This run uses the IHP SG13G2 PDK with a modified .lib file. The gates' delay, capacitance and power values were changed, so the results differ from those of the original IHP SG13G2. The other PDK files (.lef, .gds, wire RC) are unchanged.

--- config.mk ---
export PLATFORM = ihp-sg13g2
export DESIGN_NAME = zeta_table_writer_flat
export DESIGN_NICKNAME = d
export VERILOG_FILES = /design/src/rtl/zeta_table_writer_if.sv /design/src/rtl/zeta_table_writer.sv /design/src/flat_wrapper.sv
export SDC_FILE = /design/constraint.sdc
export NUM_CORES = 1
export LEC_CHECK = 0
export ABC_CLOCK_PERIOD_IN_PS = 4730
export BUFFER_PORTS_ARGS = -buffer_cell sg13g2_buf_2
export CORE_UTILIZATION = 40
export DETAILED_ROUTE_END_ITERATION = 16
export LIB_FILES = /design/modified/sg13g2_stdcell_typ_1p20V_25C.lib
export PLACE_DENSITY_LB_ADDON = 0.12
export SYNTH_ARGS = -nofsm -noshare
export SYNTH_HDL_FRONTEND = slang
export SYNTH_SLANG_ARGS = --single-unit
--- constraint.sdc ---
create_clock -name clk -period 4.73 [get_ports clk]
set_input_delay 0.946 -clock clk [delete_from_list [all_inputs] [get_ports clk]]
set_output_delay 0.946 -clock clk [all_outputs]
set_load 0.1 [all_outputs]
--- src/rtl/zeta_table_writer_if.sv ---
`timescale 1ns/1ps
`default_nettype none
// ============================================================================
//  Module      : zeta_table_writer_if
//  Description : Write port from the zeta generator into the per-stage RAMs.
//  Revision    : 1.0
// ============================================================================
interface zeta_table_writer_if #(
    parameter int NTT_STAGE_CNT = 8,
    parameter int DATA_WIDTH    = 12
);
    localparam int c_STAGE_W = $clog2(NTT_STAGE_CNT);
    localparam int c_ADDR_W  = NTT_STAGE_CNT - 1;

    logic                  wr_valid;
    logic                  wr_ready;
    logic [c_STAGE_W-1:0]  wr_stage;
    logic [c_ADDR_W-1:0]   wr_addr;
    logic [DATA_WIDTH-1:0] wr_data;

    modport master (
        output wr_valid,
        output wr_stage,
        output wr_addr,
        output wr_data,
        input  wr_ready
    );

    modport slave (
        input  wr_valid,
        input  wr_stage,
        input  wr_addr,
        input  wr_data,
        output wr_ready
    );
endinterface
`default_nettype wire

--- src/rtl/zeta_table_writer.sv ---
`timescale 1ns/1ps
`default_nettype none
// ============================================================================
//  Module      : zeta_table_writer
//  Description : Generates ROOT^j mod Q for j=1..N-1 and writes each value to
//                the stage RAM selected by the bit-reversed index of j.
//  Revision    : 1.0
// ============================================================================
module zeta_table_writer #(
    parameter int NTT_STAGE_CNT = 8,
    parameter int DATA_WIDTH    = 12,
    parameter int Q             = 3329,
    parameter int ROOT          = 17
) (
    input  wire logic        clk,
    input  wire logic        rst,
    input  wire logic        start,
    output logic             busy,
    output logic             done,
    zeta_table_writer_if.master wr
);
    localparam int c_STAGE_W = $clog2(NTT_STAGE_CNT);
    localparam int c_ADDR_W  = NTT_STAGE_CNT - 1;
    localparam int c_PROD_W  = 2 * DATA_WIDTH;
    localparam logic [c_ADDR_W-1:0] c_J_LAST = '1;

    typedef enum logic [2:0] {
        S_IDLE  = 3'd0,
        S_MUL   = 3'd1,
        S_RED   = 3'd2,
        S_WRITE = 3'd3,
        S_DONE  = 3'd4
    } state_t;

    state_t                r_state;
    state_t                w_next;
    logic [DATA_WIDTH-1:0] r_cur;
    logic [c_ADDR_W-1:0]   r_j;
    logic [c_PROD_W-1:0]   r_prod;

    logic [c_ADDR_W-1:0]   w_k;
    logic [c_STAGE_W-1:0]  w_stage;
    logic [c_ADDR_W-1:0]   w_addr;

    always_ff @(posedge clk) begin
        if (rst) begin
            r_state <= S_IDLE;
        end else begin
            r_state <= w_next;
        end
    end

    always_comb begin
        w_next = r_state;
        case (r_state)
            S_IDLE:  if (start) w_next = S_MUL;
            S_MUL:   w_next = S_RED;
            S_RED:   w_next = S_WRITE;
            S_WRITE: begin
                if (wr.wr_ready) begin
                    w_next = (r_j == c_J_LAST) ? S_DONE : S_MUL;
                end
            end
            S_DONE:  w_next = S_IDLE;
            default: w_next = S_IDLE;
        endcase
    end

    always_ff @(posedge clk) begin
        if (rst) begin
            r_cur  <= DATA_WIDTH'(1);
            r_j    <= '0;
            r_prod <= '0;
        end else begin
            case (r_state)
                S_IDLE: begin
                    if (start) begin
                        r_cur <= DATA_WIDTH'(1);
                        r_j   <= '0;
                    end
                end
                S_MUL: r_prod <= c_PROD_W'(r_cur) * c_PROD_W'(ROOT);
                S_RED: begin
                    r_cur <= DATA_WIDTH'(r_prod % c_PROD_W'(Q));
                    r_j   <= r_j + c_ADDR_W'(1);
                end
                default: ;
            endcase
        end
    end

    // k = bitrev(j); stage is the index of k's leading one, addr is k without it
    always_comb begin
        w_k     = '0;
        w_stage = '0;
        for (int i = 0; i < c_ADDR_W; i++) begin
            w_k[i] = r_j[c_ADDR_W-1-i];
        end
        for (int i = 0; i < c_ADDR_W; i++) begin
            if (w_k[i]) w_stage = c_STAGE_W'(i);
        end
        w_addr = w_k & ~(c_ADDR_W'(1) << w_stage);
    end

    assign wr.wr_valid = (r_state == S_WRITE);
    assign wr.wr_stage = wr.wr_valid ? w_stage : '0;
    assign wr.wr_addr  = wr.wr_valid ? w_addr  : '0;
    assign wr.wr_data  = wr.wr_valid ? r_cur   : '0;

    assign busy = (r_state != S_IDLE);
    assign done = (r_state == S_DONE);
endmodule
`default_nettype wire

--- src/flat_wrapper.sv ---
// flat-port wrapper written by rule: the top's interface ports become plain ports
module zeta_table_writer_flat 
#(
    parameter int NTT_STAGE_CNT = 8,
    parameter int DATA_WIDTH    = 12,
    parameter int Q             = 3329,
    parameter int ROOT          = 17
)
  (clk, rst, start, busy, done, wr_wr_valid, wr_wr_stage, wr_wr_addr, wr_wr_data, wr_wr_ready);
  zeta_table_writer_if #(.NTT_STAGE_CNT(NTT_STAGE_CNT), .DATA_WIDTH(DATA_WIDTH)) wr_i ();
  input  wire logic clk;
  input  wire logic rst;
  input  wire logic start;
  output logic busy;
  output logic done;
  output wire logic [$bits(wr_i.wr_valid)-1:0] wr_wr_valid;
  output wire logic [$bits(wr_i.wr_stage)-1:0] wr_wr_stage;
  output wire logic [$bits(wr_i.wr_addr)-1:0] wr_wr_addr;
  output wire logic [$bits(wr_i.wr_data)-1:0] wr_wr_data;
  input wire logic [$bits(wr_i.wr_ready)-1:0] wr_wr_ready;
  assign wr_wr_valid = wr_i.wr_valid;
  assign wr_wr_stage = wr_i.wr_stage;
  assign wr_wr_addr = wr_i.wr_addr;
  assign wr_wr_data = wr_i.wr_data;
  assign wr_i.wr_ready = wr_wr_ready;
  zeta_table_writer #(.NTT_STAGE_CNT(NTT_STAGE_CNT), .DATA_WIDTH(DATA_WIDTH), .Q(Q), .ROOT(ROOT)) u_core (.clk(clk), .rst(rst), .start(start), .busy(busy), .done(done), .wr(wr_i));
endmodule
--- ihp-sg13g2_excerpts/config.mk ---
# Some lines of ihp-sg13g2/config.mk
# The design's config.mk overrides what is set with ?=.
export DONT_USE_CELLS += \
sg13g2_lgcp_1 \
sg13g2_sighold \
sg13g2_slgcp_1 \
sg13g2_dfrbp_2
export IO_PLACER_V ?= Metal2
export IO_PLACER_H ?= Metal3
export MIN_ROUTING_LAYER    ?= Metal2
export MAX_ROUTING_LAYER    ?= Metal5
--- ihp-sg13g2_excerpts/tech.lef ---
# Some lines of ihp-sg13g2/lef/sg13g2_tech.lef
LAYER Metal1
  TYPE ROUTING ;
  DIRECTION HORIZONTAL ;
  PITCH 0.42 ;
  WIDTH 0.16 ;
END Metal1
LAYER Metal2
  TYPE ROUTING ;
  DIRECTION VERTICAL ;
  PITCH 0.48 ;
  WIDTH 0.20 ;
END Metal2
LAYER Metal3
  TYPE ROUTING ;
  DIRECTION HORIZONTAL ;
  PITCH 0.42 ;
  WIDTH 0.20 ;
END Metal3
LAYER Metal4
  TYPE ROUTING ;
  DIRECTION VERTICAL ;
  PITCH 0.48 ;
  WIDTH 0.20 ;
END Metal4
LAYER Metal5
  TYPE ROUTING ;
  DIRECTION HORIZONTAL ;
  PITCH 0.42 ;
  WIDTH 0.20 ;
END Metal5
# Some lines of ihp-sg13g2/lef/sg13g2_stdcell.lef
SITE CoreSite
  CLASS CORE ;
  SIZE 0.48 BY 3.78 ;
END CoreSite
--- ihp-sg13g2_excerpts/setRC.tcl ---
# Some lines of ihp-sg13g2/setRC.tcl
# Resistance in kohm and capacitance in pF, per um of wire. Final timing uses extracted values instead.
set_layer_rc -layer Metal2 -resistance 2.53519E-03 -capacitance 1.69121E-04
set_layer_rc -layer Metal3 -resistance 1.54329E-03 -capacitance 1.82832E-04
set_layer_rc -layer Metal4 -resistance 6.31424E-04 -capacitance 1.66454E-04
set_layer_rc -layer Metal5 -resistance 6.84051E-04 -capacitance 8.57431E-05
set_wire_rc -signal -resistance 2.07259E-03 -capacitance 1.73072E-04
set_wire_rc -clock -resistance 2.48603E-03 -capacitance 1.44812E-04
--- ihp-sg13g2_excerpts/modified/cells.lib ---
/* Modified .lib (not the original IHP SG13G2 values) */
/* Excerpt of the modified library that the flow read. Cells: for some kinds of gate, the type with
   the most instances after synthesis of the first run. Some cells of the worst setup path after
   synthesis of the first run are included. Some of that path's arcs have their delay table, with
   only the index points near the path's slews and loads. Where several tables fit an arc's edges,
   the slowest sets its delay; tables that set no delay on this path are left out. Further tables
   are examples, with their first few index points only. Other cells, attributes and tables are
   omitted. */
/* /design/modified/sg13g2_stdcell_typ_1p20V_25C.lib (modified) */
library (sg13g2_stdcell_typ_1p20V_25C) {
  delay_model : table_lookup;
  capacitive_load_unit (1,pf);
  leakage_power_unit : "1pW";
  time_unit : "1ns";
  voltage_unit : "1V";
  input_threshold_pct_fall : 50;
  input_threshold_pct_rise : 50;
  nom_voltage : 1.2;
  output_threshold_pct_fall : 50;
  output_threshold_pct_rise : 50;
  slew_lower_threshold_pct_fall : 20;
  slew_lower_threshold_pct_rise : 20;
  slew_upper_threshold_pct_fall : 80;
  slew_upper_threshold_pct_rise : 80;
  power_lut_template (POWER_7x7ds1) {
    variable_1 : input_transition_time;
    variable_2 : total_output_net_capacitance;
  }
  lu_table_template (TIMING_DELAY_7x7ds1) {
    variable_1 : input_net_transition;
    variable_2 : total_output_net_capacitance;
  }
  power_lut_template (passive_POWER_7x1ds1) {
    variable_1 : input_transition_time;
  }
  cell (sg13g2_a21oi_1) {
    area : 9.072;
    cell_leakage_power : 112.187;
    pin (Y) {
      direction : "output";
      function : "!((A1*A2)+B1)";
      max_capacitance : 0.3;
    }
    pin (A1) {
      direction : "input";
      capacitance : 0.00265225;
    }
    pin (A2) {
      direction : "input";
      capacitance : 0.00268355;
    }
    pin (B1) {
      direction : "input";
      capacitance : 0.0025329;
    }
  }
  cell (sg13g2_a21oi_2) {
    area : 14.5152;
    pin (Y) {
      direction : "output";
      function : "!((A1*A2)+B1)";
      max_capacitance : 0.6;
      timing () {
        related_pin : "A2";
        timing_sense : negative_unate;
        timing_type : combinational;
        cell_fall (TIMING_DELAY_7x7ds1) {
          index_1 ("0.0186, 0.0966");
          index_2 ("0.001, 0.0468");
          values ( \
            "0.0443904, 0.150338", \
            "0.0748835, 0.19109" \
          );
        }
      }
    }
    pin (A1) {
      direction : "input";
      capacitance : 0.00511548;
    }
    pin (A2) {
      direction : "input";
      capacitance : 0.00535065;
    }
    pin (B1) {
      direction : "input";
      capacitance : 0.0049633;
    }
  }
  cell (sg13g2_and2_1) {
    area : 9.072;
    cell_leakage_power : 184.397;
    pin (X) {
      direction : "output";
      function : "(A*B)";
      max_capacitance : 0.3;
      timing () {
        related_pin : "A";
        timing_sense : positive_unate;
        timing_type : combinational;
        cell_rise (TIMING_DELAY_7x7ds1) {
          index_1 ("0.0186, 0.0966, 0.174");
          index_2 ("0.001, 0.0234");
          values ( \
            "0.0749162, 0.152643", \
            "0.111291, 0.190117", \
            "0.13516, 0.21492" \
          );
        }
      }
    }
    pin (A) {
      direction : "input";
      capacitance : 0.00213575;
    }
    pin (B) {
      direction : "input";
      capacitance : 0.00213034;
    }
  }
  cell (sg13g2_buf_1) {
    area : 7.2576;
    cell_leakage_power : 86.0473;
    pin (X) {
      direction : "output";
      function : "A";
      max_capacitance : 0.3;
    }
    pin (A) {
      direction : "input";
      capacitance : 0.00190125;
    }
  }
  cell (sg13g2_buf_8) {
    area : 23.5872;
    pin (X) {
      direction : "output";
      function : "A";
      max_capacitance : 2.4;
      timing () {
        related_pin : "A";
        timing_sense : positive_unate;
        timing_type : combinational;
        cell_rise (TIMING_DELAY_7x7ds1) {
          index_1 ("0.0186, 0.0966, 0.174");
          index_2 ("0.001, 0.1872");
          values ( \
            "0.0608987, 0.140295", \
            "0.10211, 0.182788", \
            "0.128921, 0.211739" \
          );
        }
      }
    }
    pin (A) {
      direction : "input";
      capacitance : 0.00719526;
    }
  }
  cell (sg13g2_dfrbpq_1) {
    area : 48.9888;
    cell_leakage_power : 423.728;
    pin (Q) {
      direction : "output";
      function : "IQ";
      max_capacitance : 0.3;
      timing () {
        related_pin : "CLK";
        timing_sense : non_unate;
        timing_type : rising_edge;
        cell_fall (TIMING_DELAY_7x7ds1) {
          index_1 ("0.0186, 0.0966, 0.174");
          index_2 ("0.001, 0.0234");
          values ( \
            "0.186685, 0.253033", \
            "0.232192, 0.298692", \
            "0.262784, 0.329249" \
          );
        }
      }
    }
    pin (CLK) {
      direction : "input";
      capacitance : 0.00310204;
      internal_power () {
        rise_power (passive_POWER_7x1ds1) {
          index_1 ("0.0186, 0.0966");
          values ( \
            "0.0106049, 0.0102341" \
          );
        }
      }
    }
    pin (D) {
      direction : "input";
      capacitance : 0.00158997;
    }
    pin (RESET_B) {
      direction : "input";
      capacitance : 0.00569706;
    }
    ff (IQ,IQN) {
      clear : "RESET_B'";
      clocked_on : "CLK";
      next_state : "D";
    }
  }
  cell (sg13g2_inv_1) {
    area : 5.4432;
    cell_leakage_power : 52.9227;
    pin (Y) {
      direction : "output";
      function : "!(A)";
      max_capacitance : 0.3;
      timing () {
        related_pin : "A";
        timing_sense : negative_unate;
        timing_type : combinational;
        cell_rise (TIMING_DELAY_7x7ds1) {
          index_1 ("0.0186, 0.0966, 0.174");
          index_2 ("0.001, 0.0234");
          values ( \
            "0.0298188, 0.123101", \
            "0.0577584, 0.1847", \
            "0.071716, 0.233493" \
          );
        }
      }
    }
    pin (A) {
      direction : "input";
      capacitance : 0.00309685;
    }
  }
  cell (sg13g2_mux2_1) {
    area : 18.144;
    cell_leakage_power : 201.998;
    pin (X) {
      direction : "output";
      function : "(!S*A0)+(S*A1)";
      max_capacitance : 0.3;
      timing () {
        related_pin : "S";
        timing_sense : negative_unate;
        timing_type : combinational;
        when : "(A0 * !A1)";
        cell_rise (TIMING_DELAY_7x7ds1) {
          index_1 ("0.0966, 0.174");
          index_2 ("0.001, 0.0234");
          values ( \
            "0.261999, 0.384048", \
            "0.298448, 0.420452" \
          );
        }
      }
    }
    pin (A0) {
      direction : "input";
      capacitance : 0.00266933;
    }
    pin (A1) {
      direction : "input";
      capacitance : 0.00276923;
    }
    pin (S) {
      direction : "input";
      capacitance : 0.0048483;
    }
  }
  cell (sg13g2_nand2_1) {
    area : 7.2576;
    cell_leakage_power : 96.6823;
    pin (Y) {
      direction : "output";
      function : "!(A*B)";
      max_capacitance : 0.3;
      internal_power () {
        related_pin : "B";
        rise_power (POWER_7x7ds1) {
          index_1 ("0.0186, 0.0966");
          index_2 ("0.001, 0.0234, 0.039");
          values ( \
            "0.00111253, 0.00119667, 0.0011826", \
            "0.00102552, 0.00111903, 0.001122" \
          );
        }
      }
    }
    pin (A) {
      direction : "input";
      capacitance : 0.00360741;
    }
    pin (B) {
      direction : "input";
      capacitance : 0.00372265;
    }
  }
  cell (sg13g2_nand3b_1) {
    area : 12.7008;
    pin (Y) {
      direction : "output";
      function : "!(!A_N*B*C)";
      max_capacitance : 0.3;
      timing () {
        related_pin : "B";
        timing_sense : negative_unate;
        timing_type : combinational;
        cell_fall (TIMING_DELAY_7x7ds1) {
          index_1 ("0.0186, 0.0966, 0.174");
          index_2 ("0.001, 0.0234, 0.039");
          values ( \
            "0.080411, 0.275161, 0.408615", \
            "0.11587, 0.323093, 0.45721", \
            "0.140163, 0.367567, 0.504157" \
          );
        }
      }
    }
    pin (A_N) {
      direction : "input";
      capacitance : 0.0027782;
    }
    pin (B) {
      direction : "input";
      capacitance : 0.00371636;
    }
    pin (C) {
      direction : "input";
      capacitance : 0.0037373;
    }
  }
  cell (sg13g2_nor2_1) {
    area : 7.2576;
    cell_leakage_power : 91.2159;
    pin (Y) {
      direction : "output";
      function : "!(A+B)";
      max_capacitance : 0.3;
      internal_power () {
        related_pin : "B";
        rise_power (POWER_7x7ds1) {
          index_1 ("0.0186, 0.0966");
          index_2 ("0.001, 0.0234, 0.039");
          values ( \
            "0.00124528, 0.00147819, 0.00147959", \
            "0.00119877, 0.00133699, 0.00135679" \
          );
        }
      }
    }
    pin (A) {
      direction : "input";
      capacitance : 0.00310149;
    }
    pin (B) {
      direction : "input";
      capacitance : 0.00297744;
    }
  }
  cell (sg13g2_nor3_2) {
    area : 16.3296;
    pin (Y) {
      direction : "output";
      function : "!(A+B+C)";
      max_capacitance : 0.6;
      timing () {
        related_pin : "B";
        timing_sense : negative_unate;
        timing_type : combinational;
        cell_rise (TIMING_DELAY_7x7ds1) {
          index_1 ("0.0966, 0.174");
          index_2 ("0.001, 0.0468");
          values ( \
            "0.0865663, 0.289533", \
            "0.100691, 0.314935" \
          );
        }
      }
    }
    pin (A) {
      direction : "input";
      capacitance : 0.00587488;
    }
    pin (B) {
      direction : "input";
      capacitance : 0.00586684;
    }
    pin (C) {
      direction : "input";
      capacitance : 0.00568329;
    }
  }
  cell (sg13g2_o21ai_1) {
    area : 9.072;
    cell_leakage_power : 107.644;
    pin (Y) {
      direction : "output";
      function : "!((A1+A2)*B1)";
      max_capacitance : 0.3;
      timing () {
        related_pin : "A2";
        timing_sense : negative_unate;
        timing_type : combinational;
        cell_rise (TIMING_DELAY_7x7ds1) {
          index_1 ("0.0966, 0.174");
          index_2 ("0.001, 0.0234");
          values ( \
            "0.112509, 0.32255", \
            "0.138934, 0.367098" \
          );
        }
      }
    }
    pin (A1) {
      direction : "input";
      capacitance : 0.00397843;
    }
    pin (A2) {
      direction : "input";
      capacitance : 0.00394191;
    }
    pin (B1) {
      direction : "input";
      capacitance : 0.00378736;
    }
  }
  cell (sg13g2_or2_1) {
    area : 9.072;
    cell_leakage_power : 91.916;
    pin (X) {
      direction : "output";
      function : "(A+B)";
      max_capacitance : 0.3;
    }
    pin (A) {
      direction : "input";
      capacitance : 0.00311063;
    }
    pin (B) {
      direction : "input";
      capacitance : 0.00289437;
    }
  }
  cell (sg13g2_or4_1) {
    area : 14.5152;
    pin (X) {
      direction : "output";
      function : "(A+B+C+D)";
      max_capacitance : 0.3;
      timing () {
        related_pin : "A";
        timing_sense : positive_unate;
        timing_type : combinational;
        cell_rise (TIMING_DELAY_7x7ds1) {
          index_1 ("0.0186, 0.0966");
          index_2 ("0.001, 0.0234");
          values ( \
            "0.0668745, 0.135819", \
            "0.109524, 0.178317" \
          );
        }
      }
    }
    pin (A) {
      direction : "input";
      capacitance : 0.00326069;
    }
    pin (B) {
      direction : "input";
      capacitance : 0.00314641;
    }
    pin (C) {
      direction : "input";
      capacitance : 0.00310513;
    }
    pin (D) {
      direction : "input";
      capacitance : 0.00300169;
    }
  }
  cell (sg13g2_tiehi) {
    area : 7.2576;
    cell_leakage_power : 51.0982;
    pin (L_HI) {
      direction : "output";
      function : "1";
    }
  }
  cell (sg13g2_xnor2_1) {
    area : 14.5152;
    cell_leakage_power : 276.569;
    pin (Y) {
      direction : "output";
      function : "!(A^B)";
      max_capacitance : 0.3;
      timing () {
        related_pin : "A";
        timing_sense : non_unate;
        timing_type : combinational;
        cell_rise (TIMING_DELAY_7x7ds1) {
          index_1 ("0.0186, 0.0966");
          index_2 ("0.001, 0.0234");
          values ( \
            "0.0750666, 0.257253", \
            "0.113074, 0.301645" \
          );
        }
      }
    }
    pin (A) {
      direction : "input";
      capacitance : 0.00489096;
    }
    pin (B) {
      direction : "input";
      capacitance : 0.00442683;
    }
  }
}
# results with the modified .lib
# Word level (Yosys, flattened, before mapping)
# Index checks and enable logic that the tools add are counted.
[word_totals]
wordCells = 39
inputBits = 4
output_inout_bits = 25
reg_bits = 39
[op_classes]
n_div = 1
reduce_logical = 5
n_bitwise = 2
shifts = 1
n_addsub = 1
muxes = 17
eq_ne = 7
multipliers = 1
[ops]
columns = ["op", "n"]
rows = [
  ["modulo 17 x 12 -> 24 bit, second input constant", 1],
  ["two-way mux 12 bit", 2],
  ["case mux 12 bit (2 select lines)", 1],
  ["two-way mux 3 bit", 7],
  ["multiplier 12 x 5 -> 17 bit, second input constant", 1],
  ["two-way mux 7 bit", 2],
  ["case mux 7 bit (2 select lines)", 1],
  ["case mux 3 bit (4 select lines)", 1],
  ["adder 7 x 1 -> 7 bit, second input constant", 1],
  ["bitwise AND 7 bit", 1],
  ["equality test 7 bit, second input constant", 1],
  ["NOT 7 bit", 1],
  ["<< shifter 1 x 3 -> 7 bit, first input constant", 1],
  ["equality test 3 x 2 -> 1 bit, second input constant", 2],
  ["two-way mux 2 bit", 2],
  ["!= test 2 bit, second input constant", 2],
  ["AND reduction 2 bit", 2],
  ["equality test 3 x 1 -> 1 bit, second input constant", 1],
  ["equality test 3 bit, second input constant", 1],
  ["zero test 3 bit", 1],
  ["nonzero test 3 bit", 1],
  ["nonzero test 2 bit", 1],
  ["two-way mux 1 bit", 1],
]

# Longest topological paths before layout
# Gate-level depths: netlist of the first run.
[logic_depth]
ltp_word = 10
mapped_depth = 30
ltp_nobuf = 19

# Worst setup path before layout of the first run
# No wires, ideal clock.
[synth_path]
path_type = "register to register"
startpoint = "register u_core.r_prod[8]"
endpoint = "register u_core.r_cur[2]"
stages_incl_launch_ff = 27
setup_ps = 166
path_slack_ps = 218
t_arrival_ps = 4346
period_less_slack_ps = 4512
required_time_ps = 4564
path_buffers = 7
cell_sequence = "dfrbpq_1 buf_8 nor4_2 a21oi_2 a221oi_1 a21oi_1 mux2_1 buf_2 or4_1 buf_2 nand2_2 nor3_2 mux2_2 a221oi_1 buf_8 o21ai_1 a221oi_1 buf_4 a21oi_2 mux2_1 and2_1 buf_4 and2_1 buf_8 o21ai_1 o21ai_1 nand3b_1"
[synth_via]
elab_chain_cells = 2
[synth_lines]
columns = ["item", "line_no", "rtl"]
rows = [
  ["start, declared", "zeta_table_writer.sv:39", "logic [c_PROD_W-1:0] r_prod;"],
  ["start signal, assigned", "zeta_table_writer.sv:82", "S_MUL: r_prod <= c_PROD_W'(r_cur) * c_PROD_W'(ROOT);"],
  ["modulo 17 x 12 -> 24 bit", "zeta_table_writer.sv:84", "r_cur <= DATA_WIDTH'(r_prod % c_PROD_W'(Q));"],
  ["case mux 12 bit (2 select lines)", "zeta_table_writer.sv:75", "case (r_state)"],
  ["end signal, assigned", "zeta_table_writer.sv:84", ""],
  ["end, declared", "zeta_table_writer.sv:37", "logic [DATA_WIDTH-1:0] r_cur;"],
]
# Every way passes these cells.
# A chain may end at the register's enable or synchronous reset.

# Worst setup path after layout of the first run
[layout_path]
startpoint = "register u_core.r_prod[11]"
endpoint = "register u_core.r_cur[7]"
# Same word-level chain as after synthesis.

# Cells and area after synthesis of the first run, for the excerpt's cell types
[synth_cell_usage]
columns = ["cell_type", "n", "total_area_um2"]
rows = [
  ["nand2_1", 89, 645.9],
  ["nor2_1", 84, 609.6],
  ["buf_1", 64, 464.5],
  ["a21oi_1", 62, 562.5],
  ["o21ai_1", 62, 562.5],
  ["dfrbpq_1", 39, 1910.6],
  ["and2_1", 39, 353.8],
  ["inv_1", 28, 152.4],
  ["xnor2_1", 25, 362.9],
  ["or2_1", 17, 154.2],
  ["or4_1", 11, 159.7],
  ["mux2_1", 10, 181.4],
  ["nand3b_1", 10, 127.0],
  ["buf_8", 6, 141.5],
  ["a21oi_2", 4, 58.1],
  ["nor3_2", 1, 16.3],
  ["tiehi", 1, 7.3],
  ["types not in the excerpt (19)", 266, 2998.6],
  ["all cells", 818, 9468.7],
]

# Slew, load and delay along the worst setup path after synthesis of the first run
# No wires, ideal clock.
[synth_path_start]
path_type = "register to register"
launch_clk_at_ns = 0.0000
[synth_path_arcs]
columns = ["cell_type", "pins", "edge_in_out", "input_slew_ns", "output_load_pF", "arc_delay_ns", "t_out_ns"]
rows = [
  ["dfrbpq_1", "CLK to Q", "rise to fall", 0.0000, 0.0071, 0.1938, 0.1938],
  ["buf_8", "A to X", "fall to fall", 0.0386, 0.0347, 0.0921, 0.2859],
  ["nor4_2", "A to Y", "fall to rise", 0.0317, 0.0249, 0.2515, 0.5374],
  ["a21oi_2", "A1 to Y", "rise to fall", 0.2592, 0.0105, 0.1360, 0.6734],
  ["a221oi_1", "A1 to Y", "fall to rise", 0.0962, 0.0123, 0.2588, 0.9322],
  ["a21oi_1", "A1 to Y", "rise to fall", 0.2414, 0.0096, 0.1656, 1.0978],
  ["mux2_1", "S to X", "fall to rise", 0.1214, 0.0022, 0.2804, 1.3782],
  ["buf_2", "A to X", "rise to rise", 0.0522, 0.0176, 0.1066, 1.4848],
  ["or4_1", "A to X", "rise to rise", 0.0526, 0.0022, 0.0893, 1.5741],
  ["buf_2", "A to X", "rise to rise", 0.0251, 0.0244, 0.1036, 1.6776],
  ["nand2_2", "B to Y", "rise to fall", 0.0660, 0.0146, 0.1142, 1.7919],
  ["nor3_2", "B to Y", "fall to rise", 0.1062, 0.0124, 0.1391, 1.9310],
  ["(+3 left out)", "n/a", "n/a", "n/a", "n/a", "n/a", "n/a"],
  ["o21ai_1", "A2 to Y", "rise to fall", 0.0407, 0.0188, 0.1583, 2.8215],
  ["a221oi_1", "A1 to Y", "fall to rise", 0.1636, 0.0032, 0.1883, 3.0098],
  ["buf_4", "A to X", "rise to rise", 0.1212, 0.0142, 0.1450, 3.1548],
  ["a21oi_2", "A2 to Y", "rise to fall", 0.0394, 0.0247, 0.1087, 3.2635],
  ["mux2_1", "S to X", "fall to rise", 0.1368, 0.0021, 0.2871, 3.5506],
  ["and2_1", "A to X", "rise to rise", 0.0509, 0.0032, 0.0978, 3.6484],
  ["buf_4", "A to X", "rise to rise", 0.0323, 0.0171, 0.0996, 3.7480],
  ["and2_1", "A to X", "rise to rise", 0.0381, 0.0073, 0.1060, 3.8540],
  ["buf_8", "A to X", "rise to rise", 0.0500, 0.0185, 0.0850, 3.9390],
  ["o21ai_1", "A1 to Y", "rise to fall", 0.0264, 0.0134, 0.1308, 4.0698],
  ["o21ai_1", "A2 to Y", "fall to rise", 0.1237, 0.0038, 0.1493, 4.2191],
  ["nand3b_1", "B to Y", "rise to fall", 0.1148, 0.0016, 0.1273, 4.3463],
]
[synth_path_end]
t_arrival_ns = 4.3463
required_time_ns = 4.5638
path_slack_ns = 0.2175

# results with the modified .lib
==> run_summary.xml, run 1 <==
<?xml version="1.0" encoding="UTF-8"?>
<metrics>
  <group name="sta">
    <metric name="count_of_endpoints_failing_setup_in_the_final_report" unit="">0</metric>
    <metric name="grt_setup_unrepaired" unit="">yes</metric>
    <metric name="setup_total_negative_slack" unit="ps">0</metric>
    <metric name="max_slew_margin" unit="%">79.7</metric>
    <metric name="final.hold.worst_slack" unit="ps">377</metric>
    <metric name="timing.fmax" unit="MHz">221</metric>
    <metric name="worst_margin_pin_slew" unit="ps">508</metric>
    <metric name="final.setup_skew" unit="ps">4.82</metric>
    <metric name="timing.final.max_slew_violations" unit="">0</metric>
    <metric name="finalHoldViolations" unit="">0</metric>
    <metric name="number_of_max_fanout_violations_in_the_final_report" unit="">0</metric>
    <metric name="finalWorstPathRequiredPeriod" unit="ps">4530</metric>
    <metric name="post-route-period-util" unit="%">95.7</metric>
  </group>
  <group name="global_route">
    <metric name="grt_max_degree" unit="">9</metric>
    <metric name="grt_first_pass_wirelength" unit="um">35500</metric>
    <metric name="grt_antenna_before_repair" unit="">0</metric>
    <metric name="grt_pass1_vias" unit="">5815</metric>
    <metric name="overflow" unit="">0</metric>
    <metric name="grt_util_overall" unit="%">8.27</metric>
  </group>
  <group name="finish">
    <metric name="final_layout_size_suffix_gt1_share" unit="%">13.6</metric>
    <metric name="post_layout_nonfiller_instances" unit="">970</metric>
    <metric name="num_antenna_cells" unit="">0</metric>
    <metric name="nNetsFinal" unit="">975</metric>
    <metric name="fin_util" unit="%">46.9</metric>
    <metric name="layout-area-overhead-vs-synth" unit="%">15.0</metric>
  </group>
  <group name="synth">
    <metric name="ys_warns" unit="">1</metric>
    <metric name="synth.most_common_cell" unit="">sg13g2_nand2_1</metric>
    <metric name="netlist_area" unit="sq um">9470</metric>
    <metric name="synth.top_cells.by_count" unit="">sg13g2_nand2_1 (89), sg13g2_nor2_1 (84), sg13g2_buf_1 (64)</metric>
    <metric name="post_synth.cell_area_avg" unit="sq um">11.6</metric>
    <metric name="netlist_top_cells_area" unit="">sg13g2_dfrbpq_1 (20%), sg13g2_nand2_1 (6.8%), sg13g2_nor2_1 (6.4%)</metric>
    <metric name="leading_register_cell_type_out_of_synthesis" unit="">sg13g2_dfrbpq_1</metric>
    <metric name="seq_area_frac_synth" unit="%">20.2</metric>
    <metric name="yosysUniqueCellTypes" unit="">36</metric>
    <metric name="synth-seq-cells" unit="">39</metric>
    <metric name="syn_inst" unit="">818</metric>
    <metric name="netlist.area_leader.share" unit="%">20.2</metric>
    <metric name="yosysTopAreaCell" unit="">sg13g2_dfrbpq_1</metric>
  </group>
  <group name="power_and_ir_drop">
    <metric name="cellLeakagePower" unit="nW">728</metric>
    <metric name="vdd_drop_max" unit="uV">4650</metric>
    <metric name="fin_total_pwr" unit="mW">1.22</metric>
    <metric name="power_density" unit="nW/um^2">112</metric>
  </group>
  <group name="die">
    <metric name="row_count" unit="">40</metric>
    <metric name="die_width" unit="um">189</metric>
    <metric name="die_h" unit="um">189</metric>
    <metric name="core_area" unit="sq um">23200</metric>
    <metric name="initial_core_util" unit="%">40.8</metric>
    <metric name="fp.dieArea" unit="sq um">35700</metric>
    <metric name="tap-cell-count" unit="">0</metric>
    <metric name="io_pins" unit="">29</metric>
  </group>
  <group name="routing">
    <metric name="average_routed_wire_per_standard_cell" unit="um">24.0</metric>
    <metric name="post_drt_via_cell_ratio" unit="">6.43</metric>
    <metric name="drtPass1Iterations" unit="">4</metric>
    <metric name="postRouteAntennaNets" unit="">0</metric>
    <metric name="via_count" unit="">6237</metric>
    <metric name="drt_drc_violations_left" unit="">0</metric>
    <metric name="routed_wirelength" unit="um">23300</metric>
    <metric name="drtIter0Drc" unit="">449</metric>
  </group>
  <group name="worst_setup_path">
    <metric name="cp.arrival" unit="ps">4540</metric>
    <metric name="crit_path_end" unit="">u_core.r_cur[7]</metric>
    <metric name="cp-end-kind" unit="">flip-flop</metric>
    <metric name="ff2ff_setup_slack" unit="ps">200</metric>
    <metric name="cp_max_fanout" unit="">6</metric>
    <metric name="startpoint_type" unit="">flip-flop</metric>
    <metric name="critical_path.startpoint" unit="">u_core.r_prod[11]</metric>
    <metric name="rr_worst_depth" unit="">26</metric>
    <metric name="required" unit="ps">4750</metric>
    <metric name="criticalPathCategory" unit="">reg2reg</metric>
    <metric name="start_of_the_worst_register_to_register_path" unit="">u_core.r_prod[11]</metric>
    <metric name="rr_endpoint" unit="">u_core.r_cur[7]</metric>
  </group>
  <group name="job">
    <metric name="max-cap-violations" unit="">0</metric>
  </group>
  <group name="placement">
    <metric name="finalWeightedCongestion" unit="">0.479</metric>
    <metric name="post-dp-hpwl" unit="um">18100</metric>
    <metric name="dpl.cell_count" unit="">873</metric>
    <metric name="numPortBuffers" unit="">27</metric>
  </group>
  <group name="cts">
    <metric name="cts_root_buffer" unit="">sg13g2_buf_8</metric>
    <metric name="cts_max_level" unit="">3</metric>
    <metric name="clkSinkCount" unit="">39</metric>
    <metric name="cts-root-to-sink-buffers" unit="">2</metric>
    <metric name="path_clk_slew" unit="ps">30</metric>
    <metric name="cts_made_buffers" unit="">9</metric>
    <metric name="tritoncts" unit="">built</metric>
    <metric name="insertion_delay" unit="ps">180</metric>
  </group>
  <group name="min_path">
    <metric name="worst_hold_path.num_cells" unit="">1</metric>
    <metric name="hold_class" unit="">reg2reg</metric>
  </group>
  <group name="outcome">
    <metric name="status" unit="">completed</metric>
  </group>
</metrics>
## what timing repair did
item	in CTS	in global routing
setup buffers	11	77
resized for setup	3	74
hold buffers	0	0
pin swaps	10	65
setup endpoints to repair	12	12
endpoints found under the hold margin	0	0
## worst min-delay path by stage
| stage | endpoint | from |
|---|---|---|
| floorplan | u_core.r_j[6] | u_core.r_j[6] |
| global placement | u_core.r_state[1] | u_core.r_state[2] |
| detailed placement | u_core.r_state[1] | u_core.r_state[2] |
| CTS | u_core.r_state[1] | u_core.r_state[2] |
| global route | u_core.r_state[1] | u_core.r_state[2] |
| finish | u_core.r_state[1] | u_core.r_state[2] |
## stage by stage
step           instance area (sq um)  worst slack [ps]
6_report                       10900               204
4_1_cts                        10100              6.23
2_1_floorplan                   9750               218
5_1_grt                        10900              -168
3_5_place_dp                    9740              -191
3_3_place_gp                    9740              -158
## kinds of logic (layout without fill, tap and decap cells)
kind of cell | after synthesis | in the layout | synth area share (%)
AOI/OAI and AO/OA | 207 | 207 | 23.2
xor gates and xnor gates | 34 | 34 | 5.21
buffers and inverters | 119 | 233 | 10.5
and+or+nand+nor | 406 | 406 | 38.6
muxes | 11 | 11 | 2.13
DFF | 39 | 39 | 20.2
other | 2 | 40 | 0.153
## final cells by class
cell class | count | area, sq um
Clock buffer | 10 | 227
Fill cell | 1468 | 12300
Multi-Input combinational cell | 658 | 6710
Tie cell | 40 | 290
Sequential cell | 39 | 1920
Inverter | 28 | 152
Timing Repair Buffer | 195 | 1590
## worst max-delay path, cell delays in order (launching register included)
cell	delay, ps
sg13g2_dfrbpq_2	250
sg13g2_nor4_2	190
sg13g2_buf_8	130
sg13g2_buf_1	110
sg13g2_a21oi_1	100
sg13g2_buf_1	150
sg13g2_nor3_2	150
sg13g2_and2_1	150
sg13g2_mux2_1	210
sg13g2_or4_1	190
sg13g2_nand3_1	190
sg13g2_o21ai_1	230
sg13g2_a22oi_1	160
sg13g2_buf_1	110
sg13g2_a221oi_1	260
sg13g2_buf_2	190
sg13g2_o21ai_1	140
sg13g2_o21ai_1	220
sg13g2_nand2b_1	170
sg13g2_and4_1	180
sg13g2_or4_1	140
sg13g2_buf_1	110
sg13g2_nand3_1	110
sg13g2_buf_2	130
sg13g2_a21oi_1	110
sg13g2_nand3b_1	150
sg13g2_nand3_1	140
## flip-flops by register name, summed over array words and instances (netlist names)
signal and count:
u_core.r_state 3, u_core.r_cur 12, u_core.r_j 7, u_core.r_prod 17
## per-layer routing
layer	routed length [um]	up-vias	part of all wire (%)	track usage, %
Metal4	1090	4	4.7	0.175
Metal5	8	-	0.034	0
Metal1	-	3117	-	-
Metal3	10100	203	43	13.2
Metal2	12100	2913	52	20.5
## power by group
part	internal (mW)	switching [mW]	total, mW
clock	0.118	0.0940	0.212
combinational	0.176	0.357	0.533
sequential	0.453	0.0207	0.473
total	0.746	0.472	1.22
## placed cells by master, fill, tap and decap left out, types with 22 or more instances in the layout
| cell type | instances |
|---|---|
| sg13g2_buf_1 | 131 |
| sg13g2_and2_1 | 36 |
| sg13g2_a21o_1 | 36 |
| sg13g2_a21oi_1 | 55 |
| sg13g2_nand2_1 | 76 |
| sg13g2_nor2_1 | 84 |
| sg13g2_o21ai_1 | 62 |
| sg13g2_xnor2_1 | 25 |
| sg13g2_nand3_1 | 38 |
| sg13g2_a221oi_1 | 22 |
| sg13g2_tiehi | 39 |
| sg13g2_dfrbpq_1 | 33 |
| sg13g2_inv_1 | 28 |
| sg13g2_buf_2 | 58 |
| sg13g2_nor3_1 | 37 |
Power figures use the tool's default switching activity.
==> run 2: changes to the inputs <==
Settings changed: ABC_AREA from default to 1.
# results with the modified .lib
==> run 2 against run 1 <==
  * The flow now finishes with violations (setup timing)
  * Cell area shrank 11%
  * Cell count shrank 3.0%
  * Critical path depth grew 31
  * Synthesized cell count shrank 20%
  * Largest power group unchanged
  * Clock-buffer cell count grew 4
  * First-iteration DRC count shrank 59%
  * Combinational power grew 78%
  * Worst setup slack lost 740 ps
  * Hold slack gained 8.3 ps
  * Non-clock buffer count grew 67
  * Clock power shrank 28%
==> run_summary.xml, run 2 <==
<?xml version="1.0" encoding="UTF-8"?>
<metrics>
  <group name="placement">
    <metric name="finalWeightedCongestion" unit="">0.488</metric>
    <metric name="dpl_worst_slack" unit="ps">-439</metric>
    <metric name="post-dp-hpwl" unit="um">12400</metric>
    <metric name="numPortBuffers" unit="">27</metric>
  </group>
  <group name="global_route">
    <metric name="grt_util_metal3" unit="%">11.5</metric>
    <metric name="grt_antenna_before_repair" unit="">0</metric>
    <metric name="grt_util_metal2" unit="%">21.3</metric>
    <metric name="overflow" unit="">0</metric>
    <metric name="globalRoutemetal4Util" unit="%">0</metric>
    <metric name="grt_util_overall" unit="%">7.93</metric>
    <metric name="grt_first_pass_wirelength" unit="um">26800</metric>
    <metric name="grt_pass1_vias" unit="">4654</metric>
    <metric name="busiest_layer" unit="">Metal2</metric>
    <metric name="grt_max_degree" unit="">9</metric>
  </group>
  <group name="worst_setup_path">
    <metric name="cp-end-kind" unit="">flip-flop</metric>
    <metric name="critical_path.startpoint" unit="">u_core.r_prod[11]</metric>
    <metric name="cp.arrival" unit="ps">5380</metric>
    <metric name="criticalPathCategory" unit="">reg2reg</metric>
    <metric name="start_of_the_worst_register_to_register_path" unit="">u_core.r_prod[11]</metric>
    <metric name="startpoint_type" unit="">flip-flop</metric>
    <metric name="critical_path.max_stage_delay" unit="ps">240</metric>
    <metric name="cp_max_fanout" unit="">5</metric>
    <metric name="critical_path.slowest_cell" unit="">sg13g2_dfrbpq_2</metric>
    <metric name="required" unit="ps">4840</metric>
    <metric name="path_common_cell" unit="">sg13g2_nor2b_2</metric>
  </group>
  <group name="die">
    <metric name="fp.dieArea" unit="sq um">28700</metric>
    <metric name="core_area" unit="sq um">17700</metric>
    <metric name="initial_core_util" unit="%">40.8</metric>
    <metric name="die_width" unit="um">169</metric>
    <metric name="tap-cell-count" unit="">0</metric>
    <metric name="die_h" unit="um">169</metric>
    <metric name="row_count" unit="">35</metric>
    <metric name="io_pins" unit="">29</metric>
  </group>
  <group name="finish">
    <metric name="final.fill_count" unit="">1083</metric>
    <metric name="largest_register_ff_count" unit="">17</metric>
    <metric name="layout.cells.most_common_list" unit="">sg13g2_buf_1 (227), sg13g2_nor2_1 (142), sg13g2_inv_1 (126)</metric>
    <metric name="most_common_cell_after_layout_fill_and_taps_aside" unit="">sg13g2_buf_1</metric>
    <metric name="regMostFlops" unit="">u_core.r_prod</metric>
    <metric name="layout-area-overhead-vs-synth" unit="%">34.3</metric>
    <metric name="final_layout_size_suffix_gt1_share" unit="%">19.2</metric>
    <metric name="nNetsFinal" unit="">942</metric>
    <metric name="largestRegisters" unit="">u_core.r_prod: 17 flops, u_core.r_cur: 12 flops, u_core.r_j: 7 flops</metric>
    <metric name="num_antenna_cells" unit="">0</metric>
  </group>
  <group name="power_and_ir_drop">
    <metric name="vdd_drop_max" unit="uV">2740</metric>
    <metric name="power_density" unit="nW/um^2">166</metric>
    <metric name="cellLeakagePower" unit="nW">480</metric>
    <metric name="share_comb_of_total_power" unit="%">59.1</metric>
    <metric name="internal_power" unit="mW">0.911</metric>
    <metric name="proportion_of_power_drawn_by_flip_flops_and_latches" unit="%">31.4</metric>
    <metric name="switching_power" unit="mW">0.698</metric>
    <metric name="pwr-share-clk" unit="%">9.5</metric>
    <metric name="fin_total_pwr" unit="mW">1.61</metric>
    <metric name="netSwitchingFraction" unit="%">43.3</metric>
  </group>
  <group name="synth">
    <metric name="netlist.area_leader.share" unit="%">26.4</metric>
    <metric name="seq_area_frac_synth" unit="%">26.4</metric>
    <metric name="synth-seq-cells" unit="">39</metric>
    <metric name="syn_inst" unit="">651</metric>
    <metric name="synth.top_cells.by_count" unit="">sg13g2_nor2_1 (156), sg13g2_inv_1 (128), sg13g2_a21oi_1 (65)</metric>
    <metric name="netlist_top_cells_area" unit="">sg13g2_dfrbpq_1 (26%), sg13g2_nor2_1 (16%), sg13g2_inv_1 (9.6%)</metric>
    <metric name="synth.most_common_cell" unit="">sg13g2_nor2_1</metric>
    <metric name="post_synth.cell_area_avg" unit="sq um">11.1</metric>
    <metric name="netlist_area" unit="sq um">7230</metric>
    <metric name="yosysTopAreaCell" unit="">sg13g2_dfrbpq_1</metric>
    <metric name="yosysUniqueCellTypes" unit="">30</metric>
    <metric name="ys_warns" unit="">1</metric>
    <metric name="leading_register_cell_type_out_of_synthesis" unit="">sg13g2_dfrbpq_1</metric>
  </group>
  <group name="sta">
    <metric name="finalHoldViolations" unit="">0</metric>
    <metric name="max_slew_margin" unit="%">85.6</metric>
    <metric name="timing.fmax" unit="MHz">190</metric>
    <metric name="count_of_endpoints_failing_setup_in_the_final_report" unit="">12</metric>
    <metric name="grt_setup_unrepaired" unit="">yes</metric>
    <metric name="setup_total_negative_slack" unit="ps">-5730</metric>
    <metric name="post-route-period-util" unit="%">111</metric>
    <metric name="final.setup_skew" unit="ps">6.71</metric>
    <metric name="number_of_max_fanout_violations_in_the_final_report" unit="">0</metric>
    <metric name="timing.final.max_slew_violations" unit="">0</metric>
    <metric name="setup_ws" unit="ps">-538</metric>
    <metric name="finalWorstPathRequiredPeriod" unit="ps">5270</metric>
    <metric name="worst_margin_pin_slew" unit="ps">361</metric>
  </group>
  <group name="job">
    <metric name="max-cap-violations" unit="">0</metric>
  </group>
  <group name="outcome">
    <metric name="violations" unit="">setup timing</metric>
    <metric name="status" unit="">finished, violations left</metric>
  </group>
  <group name="cts">
    <metric name="tritoncts" unit="">built</metric>
    <metric name="cts_hold_buf" unit="">0</metric>
    <metric name="cts-root-to-sink-buffers" unit="">2</metric>
    <metric name="insertion_delay" unit="ps">250</metric>
    <metric name="cts_made_buffers" unit="">9</metric>
    <metric name="cts_root_buffer" unit="">sg13g2_buf_4</metric>
    <metric name="path_clk_slew" unit="ps">50</metric>
    <metric name="cts_max_level" unit="">3</metric>
    <metric name="clkSinkCount" unit="">39</metric>
  </group>
  <group name="routing">
    <metric name="post_drt_via_cell_ratio" unit="">4.92</metric>
    <metric name="via_count" unit="">4631</metric>
    <metric name="routed_wirelength" unit="um">16200</metric>
    <metric name="postRouteAntennaNets" unit="">0</metric>
    <metric name="drtIter0Drc" unit="">183</metric>
    <metric name="average_routed_wire_per_standard_cell" unit="um">17.2</metric>
    <metric name="drtPass1Iterations" unit="">4</metric>
    <metric name="drt_drc_violations_left" unit="">0</metric>
  </group>
  <group name="min_path">
    <metric name="hold_class" unit="">reg2reg</metric>
    <metric name="hold_wc_startpoint" unit="">u_core.r_cur[0]</metric>
  </group>
</metrics>
run 2: worst paths after layout:
kind | slack [ps] | end | cells after the start
worst min register to register | 390 | u_core.r_prod[0] | 2
worst max-delay path | -540 | u_core.r_cur[6] | 57
worst min-delay path | 390 | u_core.r_prod[0] | 2
worst max register to register | -540 | u_core.r_cur[6] | 57
run 2: cell families after synthesis:
group,after synthesis,synth area share [%]
xor+xnor,34,6.82
compound gates,83,10.9
flops,39,26.4
other cells,2,0.201
buf+inv,161,14.6
simple gates,332,41.0
run 2: per-layer routing:
metal   up-vias  wire [um]
Metal5        -          0
Metal4        0        529
Metal3       98       6310
Metal2     1982       9340
Metal1     2551          -
run 2: area by class of cell:
cell class | count | area [sq um] | share of cell area (%)
Clock buffer | 14 | 174 | 1.79
Inverter | 137 | 780 | 8.03
Multi-Input combinational cell | 449 | 4480 | 46.1
Sequential cell | 39 | 1920 | 19.7
Tie cell | 40 | 290 | 2.99
Timing Repair Buffer | 262 | 2070 | 21.3
run 2: worst max-delay path: cells and delay by family, from the launching register on:
family                    cells  cell delay (ps)
xor gates and xnor gates      3              540
DFF                           1              240
buffers and inverters        16             1250
and+or+nand+nor              38             3070
run 2: repair_timing:
item,in CTS,in global routing
setup endpoints to repair,12,12
gates resized for setup,31,24
pin swaps,14,15
setup buffers,71,15
run 2: stage by stage:
step           util [%]  cell area, sq um  hold slack [ps]  cells
2_1_floorplan         -              7520              341    689
3_3_place_gp       48.5              8600              362    844
3_5_place_dp       48.5              8600              368    844
4_1_cts            53.4              9470              388    927
5_1_grt            54.8              9720              411    941
6_report           54.8              9720              386    941
run 2: power by group through the flow:
stage	Clock (mW)	Combinational, mW	Sequential [mW]
after detailed placement	0	0.745	0.512
after floorplan	0	0.516	0.498
final	0.153	0.951	0.506
after global placement	0	0.735	0.512
after global routing	0.171	1.07	0.510
after CTS	0.159	0.875	0.506
==> run 3: changes to the inputs <==
==> constraint.sdc (replaced) <==
create_clock -name clk -period 4.73 [get_ports clk]
set_input_delay 0 -clock clk [delete_from_list [all_inputs] [get_ports clk]]
set_output_delay 0 -clock clk [all_outputs]
set_load 0.1 [all_outputs]
# results with the modified .lib
==> run 3 against run 2 <==
  * The run still ends with setup timing unresolved
  * Critical path depth up 3
  * Largest power group unchanged
  * Global-route usage down 0.11 points
  * Total power down 0.20%
  * Cell count up 1.1%
==> run_summary.xml, run 3 (synthesis gave the netlist of run 2 again) <==
<?xml version="1.0" encoding="UTF-8"?>
<metrics>
  <group name="sta">
    <metric name="count_of_endpoints_failing_setup_in_the_final_report" unit="">12</metric>
    <metric name="grt_setup_unrepaired" unit="">yes</metric>
    <metric name="final.hold.worst_slack" unit="ps">38.3</metric>
    <metric name="timing.fmax" unit="MHz">193</metric>
    <metric name="number_of_max_fanout_violations_in_the_final_report" unit="">0</metric>
    <metric name="max_slew_margin" unit="%">86.0</metric>
    <metric name="post-route-period-util" unit="%">110</metric>
    <metric name="timing.final.max_slew_violations" unit="">0</metric>
    <metric name="finalHoldViolations" unit="">0</metric>
    <metric name="finalWorstPathRequiredPeriod" unit="ps">5190</metric>
    <metric name="worst_margin_pin_slew" unit="ps">351</metric>
    <metric name="final.setup_skew" unit="ps">6.89</metric>
    <metric name="setup_ws" unit="ps">-463</metric>
  </group>
  <group name="cts">
    <metric name="cts-root-to-sink-buffers" unit="">2</metric>
    <metric name="path_clk_slew" unit="ps">50</metric>
    <metric name="clkSinkCount" unit="">39</metric>
    <metric name="cts_made_buffers" unit="">9</metric>
    <metric name="cts_max_level" unit="">3</metric>
    <metric name="cts_root_buffer" unit="">sg13g2_buf_4</metric>
    <metric name="tritoncts" unit="">built</metric>
    <metric name="insertion_delay" unit="ps">250</metric>
  </group>
  <group name="global_route">
    <metric name="overflow" unit="">0</metric>
    <metric name="grt_util_overall" unit="%">7.83</metric>
    <metric name="grt_first_pass_wirelength" unit="um">26600</metric>
    <metric name="grt_max_degree" unit="">9</metric>
    <metric name="grt_pass1_vias" unit="">4567</metric>
    <metric name="grt_antenna_before_repair" unit="">0</metric>
  </group>
  <group name="power_and_ir_drop">
    <metric name="netSwitchingFraction" unit="%">43.4</metric>
    <metric name="fin_total_pwr" unit="mW">1.61</metric>
    <metric name="switching_power" unit="mW">0.698</metric>
    <metric name="vdd_drop_max" unit="uV">1860</metric>
    <metric name="proportion_of_power_drawn_by_flip_flops_and_latches" unit="%">31.5</metric>
    <metric name="share_comb_of_total_power" unit="%">59.2</metric>
    <metric name="power_density" unit="nW/um^2">164</metric>
    <metric name="cellLeakagePower" unit="nW">478</metric>
    <metric name="pwr-share-clk" unit="%">9.3</metric>
    <metric name="internal_power" unit="mW">0.908</metric>
  </group>
  <group name="die">
    <metric name="tap-cell-count" unit="">0</metric>
    <metric name="core_area" unit="sq um">17700</metric>
    <metric name="fp.dieArea" unit="sq um">28700</metric>
    <metric name="die_width" unit="um">169</metric>
    <metric name="io_pins" unit="">29</metric>
    <metric name="initial_core_util" unit="%">40.8</metric>
    <metric name="row_count" unit="">35</metric>
    <metric name="die_h" unit="um">169</metric>
  </group>
  <group name="placement">
    <metric name="numPortBuffers" unit="">27</metric>
    <metric name="dpl.cell_count" unit="">844</metric>
    <metric name="post-dp-hpwl" unit="um">12500</metric>
    <metric name="finalWeightedCongestion" unit="">0.488</metric>
    <metric name="dpl_worst_slack" unit="ps">-470</metric>
  </group>
  <group name="finish">
    <metric name="regMostFlops" unit="">u_core.r_prod</metric>
    <metric name="layout-area-overhead-vs-synth" unit="%">35.7</metric>
    <metric name="combined_area_of_the_multi_input_logic_cells" unit="sq um">4510</metric>
    <metric name="largestRegisters" unit="">u_core.r_prod: 17 flops, u_core.r_cur: 12 flops, u_core.r_j: 7 flops</metric>
    <metric name="nNetsFinal" unit="">952</metric>
    <metric name="final.fill_count" unit="">1067</metric>
    <metric name="final_layout_size_suffix_gt1_share" unit="%">20.5</metric>
    <metric name="num_antenna_cells" unit="">0</metric>
    <metric name="post_layout_nonfiller_instances" unit="">951</metric>
    <metric name="largest_register_ff_count" unit="">17</metric>
    <metric name="seqCellArea" unit="sq um">1920</metric>
    <metric name="most_common_cell_after_layout_fill_and_taps_aside" unit="">sg13g2_buf_1</metric>
    <metric name="layout.cells.most_common_list" unit="">sg13g2_buf_1 (234), sg13g2_nor2_1 (136), sg13g2_inv_1 (122)</metric>
  </group>
  <group name="worst_setup_path">
    <metric name="critical_path.slowest_cell" unit="">sg13g2_dfrbpq_2</metric>
    <metric name="cp-end-kind" unit="">flip-flop</metric>
    <metric name="path_common_cell" unit="">sg13g2_nor2b_2</metric>
    <metric name="cp.depth" unit="">60</metric>
    <metric name="critical_path.top_delay_family" unit="">simple AND/OR/NAND/NOR gates</metric>
    <metric name="critical_path.max_stage_delay" unit="ps">230</metric>
    <metric name="startpoint_type" unit="">flip-flop</metric>
    <metric name="required" unit="ps">4830</metric>
    <metric name="cp.arrival" unit="ps">5290</metric>
    <metric name="worst-path-buf-inv" unit="">6</metric>
    <metric name="rr_worst_depth" unit="">60</metric>
    <metric name="cp_max_fanout" unit="">6</metric>
    <metric name="criticalPathCategory" unit="">reg2reg</metric>
  </group>
  <group name="routing">
    <metric name="drtIter0Drc" unit="">217</metric>
    <metric name="drt_drc_violations_left" unit="">0</metric>
    <metric name="post_drt_via_cell_ratio" unit="">4.97</metric>
    <metric name="drtPass1Iterations" unit="">4</metric>
    <metric name="routed_wirelength" unit="um">16200</metric>
    <metric name="postRouteAntennaNets" unit="">0</metric>
    <metric name="average_routed_wire_per_standard_cell" unit="um">17.0</metric>
    <metric name="via_count" unit="">4722</metric>
  </group>
  <group name="outcome">
    <metric name="status" unit="">finished, violations left</metric>
    <metric name="violations" unit="">setup timing</metric>
  </group>
  <group name="min_path">
    <metric name="worst_hold_path.num_cells" unit="">4</metric>
    <metric name="hold_class" unit="">in2reg</metric>
  </group>
  <group name="job">
    <metric name="max-cap-violations" unit="">0</metric>
  </group>
</metrics>
[run 3: changes by cell type in the layout (fill, tap and decap cells not counted), moves of 4 or more]
cell	change
sg13g2_buf_1	+7
sg13g2_nor2_1	-6
sg13g2_nor2_2	+6
sg13g2_buf_2	+4
sg13g2_inv_1	-4
sg13g2_inv_2	+4
[run 3: worst paths after layout]
path	start	end	slack, ps
setup / recovery	u_core.r_prod[5]	u_core.r_cur[7]	-460
hold / removal	wr_wr_ready	u_core.r_state[1]	40
setup reg to reg	u_core.r_prod[5]	u_core.r_cur[7]	-460
hold reg to reg	u_core.r_cur[0]	u_core.r_prod[0]	390
[run 3: cell type report]
type	instances	share of cell area (%)
clock buffers	14	1.77
tie cells	40	2.96
multi-input cells	449	46.0
flip-flops and latches	39	19.5
repair buffers	272	21.7
inverters	137	8.02
[run 3: per-stage QoR]
stage	cell area (sq um)	utilization (%)	TNS, ps
after floorplan	7520	-	-1490
after global placement	8600	48.5	-2070
after detailed placement	8600	48.5	-5040
after CTS	9490	53.6	-2360
after global routing	9810	55.4	-9950
final	9810	55.4	-5170
[run 3: layer usage]
layer | GRT usage (%) | vias to the layer above | routed length (um)
Metal5 | 0 | - | 0
Metal2 | 21.4 | 2035 | 9490
Metal4 | 0 | 0 | 462
Metal1 | - | 2573 | -
Metal3 | 11.1 | 114 | 6230
[run 3: power groups by stage]
stage	Combinational (mW)	Sequential (mW)	Clock (mW)
finish	0.951	0.506	0.149
global route	1.07	0.510	0.167
CTS	0.868	0.506	0.156
detailed placement	0.745	0.512	0
global placement	0.735	0.512	0
floorplan	0.516	0.498	0
[run 3: timing repair]
action | in CTS | in global routing
endpoints found under the setup margin | 12 | 12
hold buffers | 1 | 0
setup buffers | 72 | 23
gates resized for setup | 33 | 32
pin swaps | 21 | 27
hold endpoints to repair | 2 | 0
[run 3: tightest hold or removal path, stage by stage]
cell,delay (ps)
sg13g2_buf_2,60
sg13g2_nor2_1,50
sg13g2_nor3_1,90
sg13g2_nor2_1,40
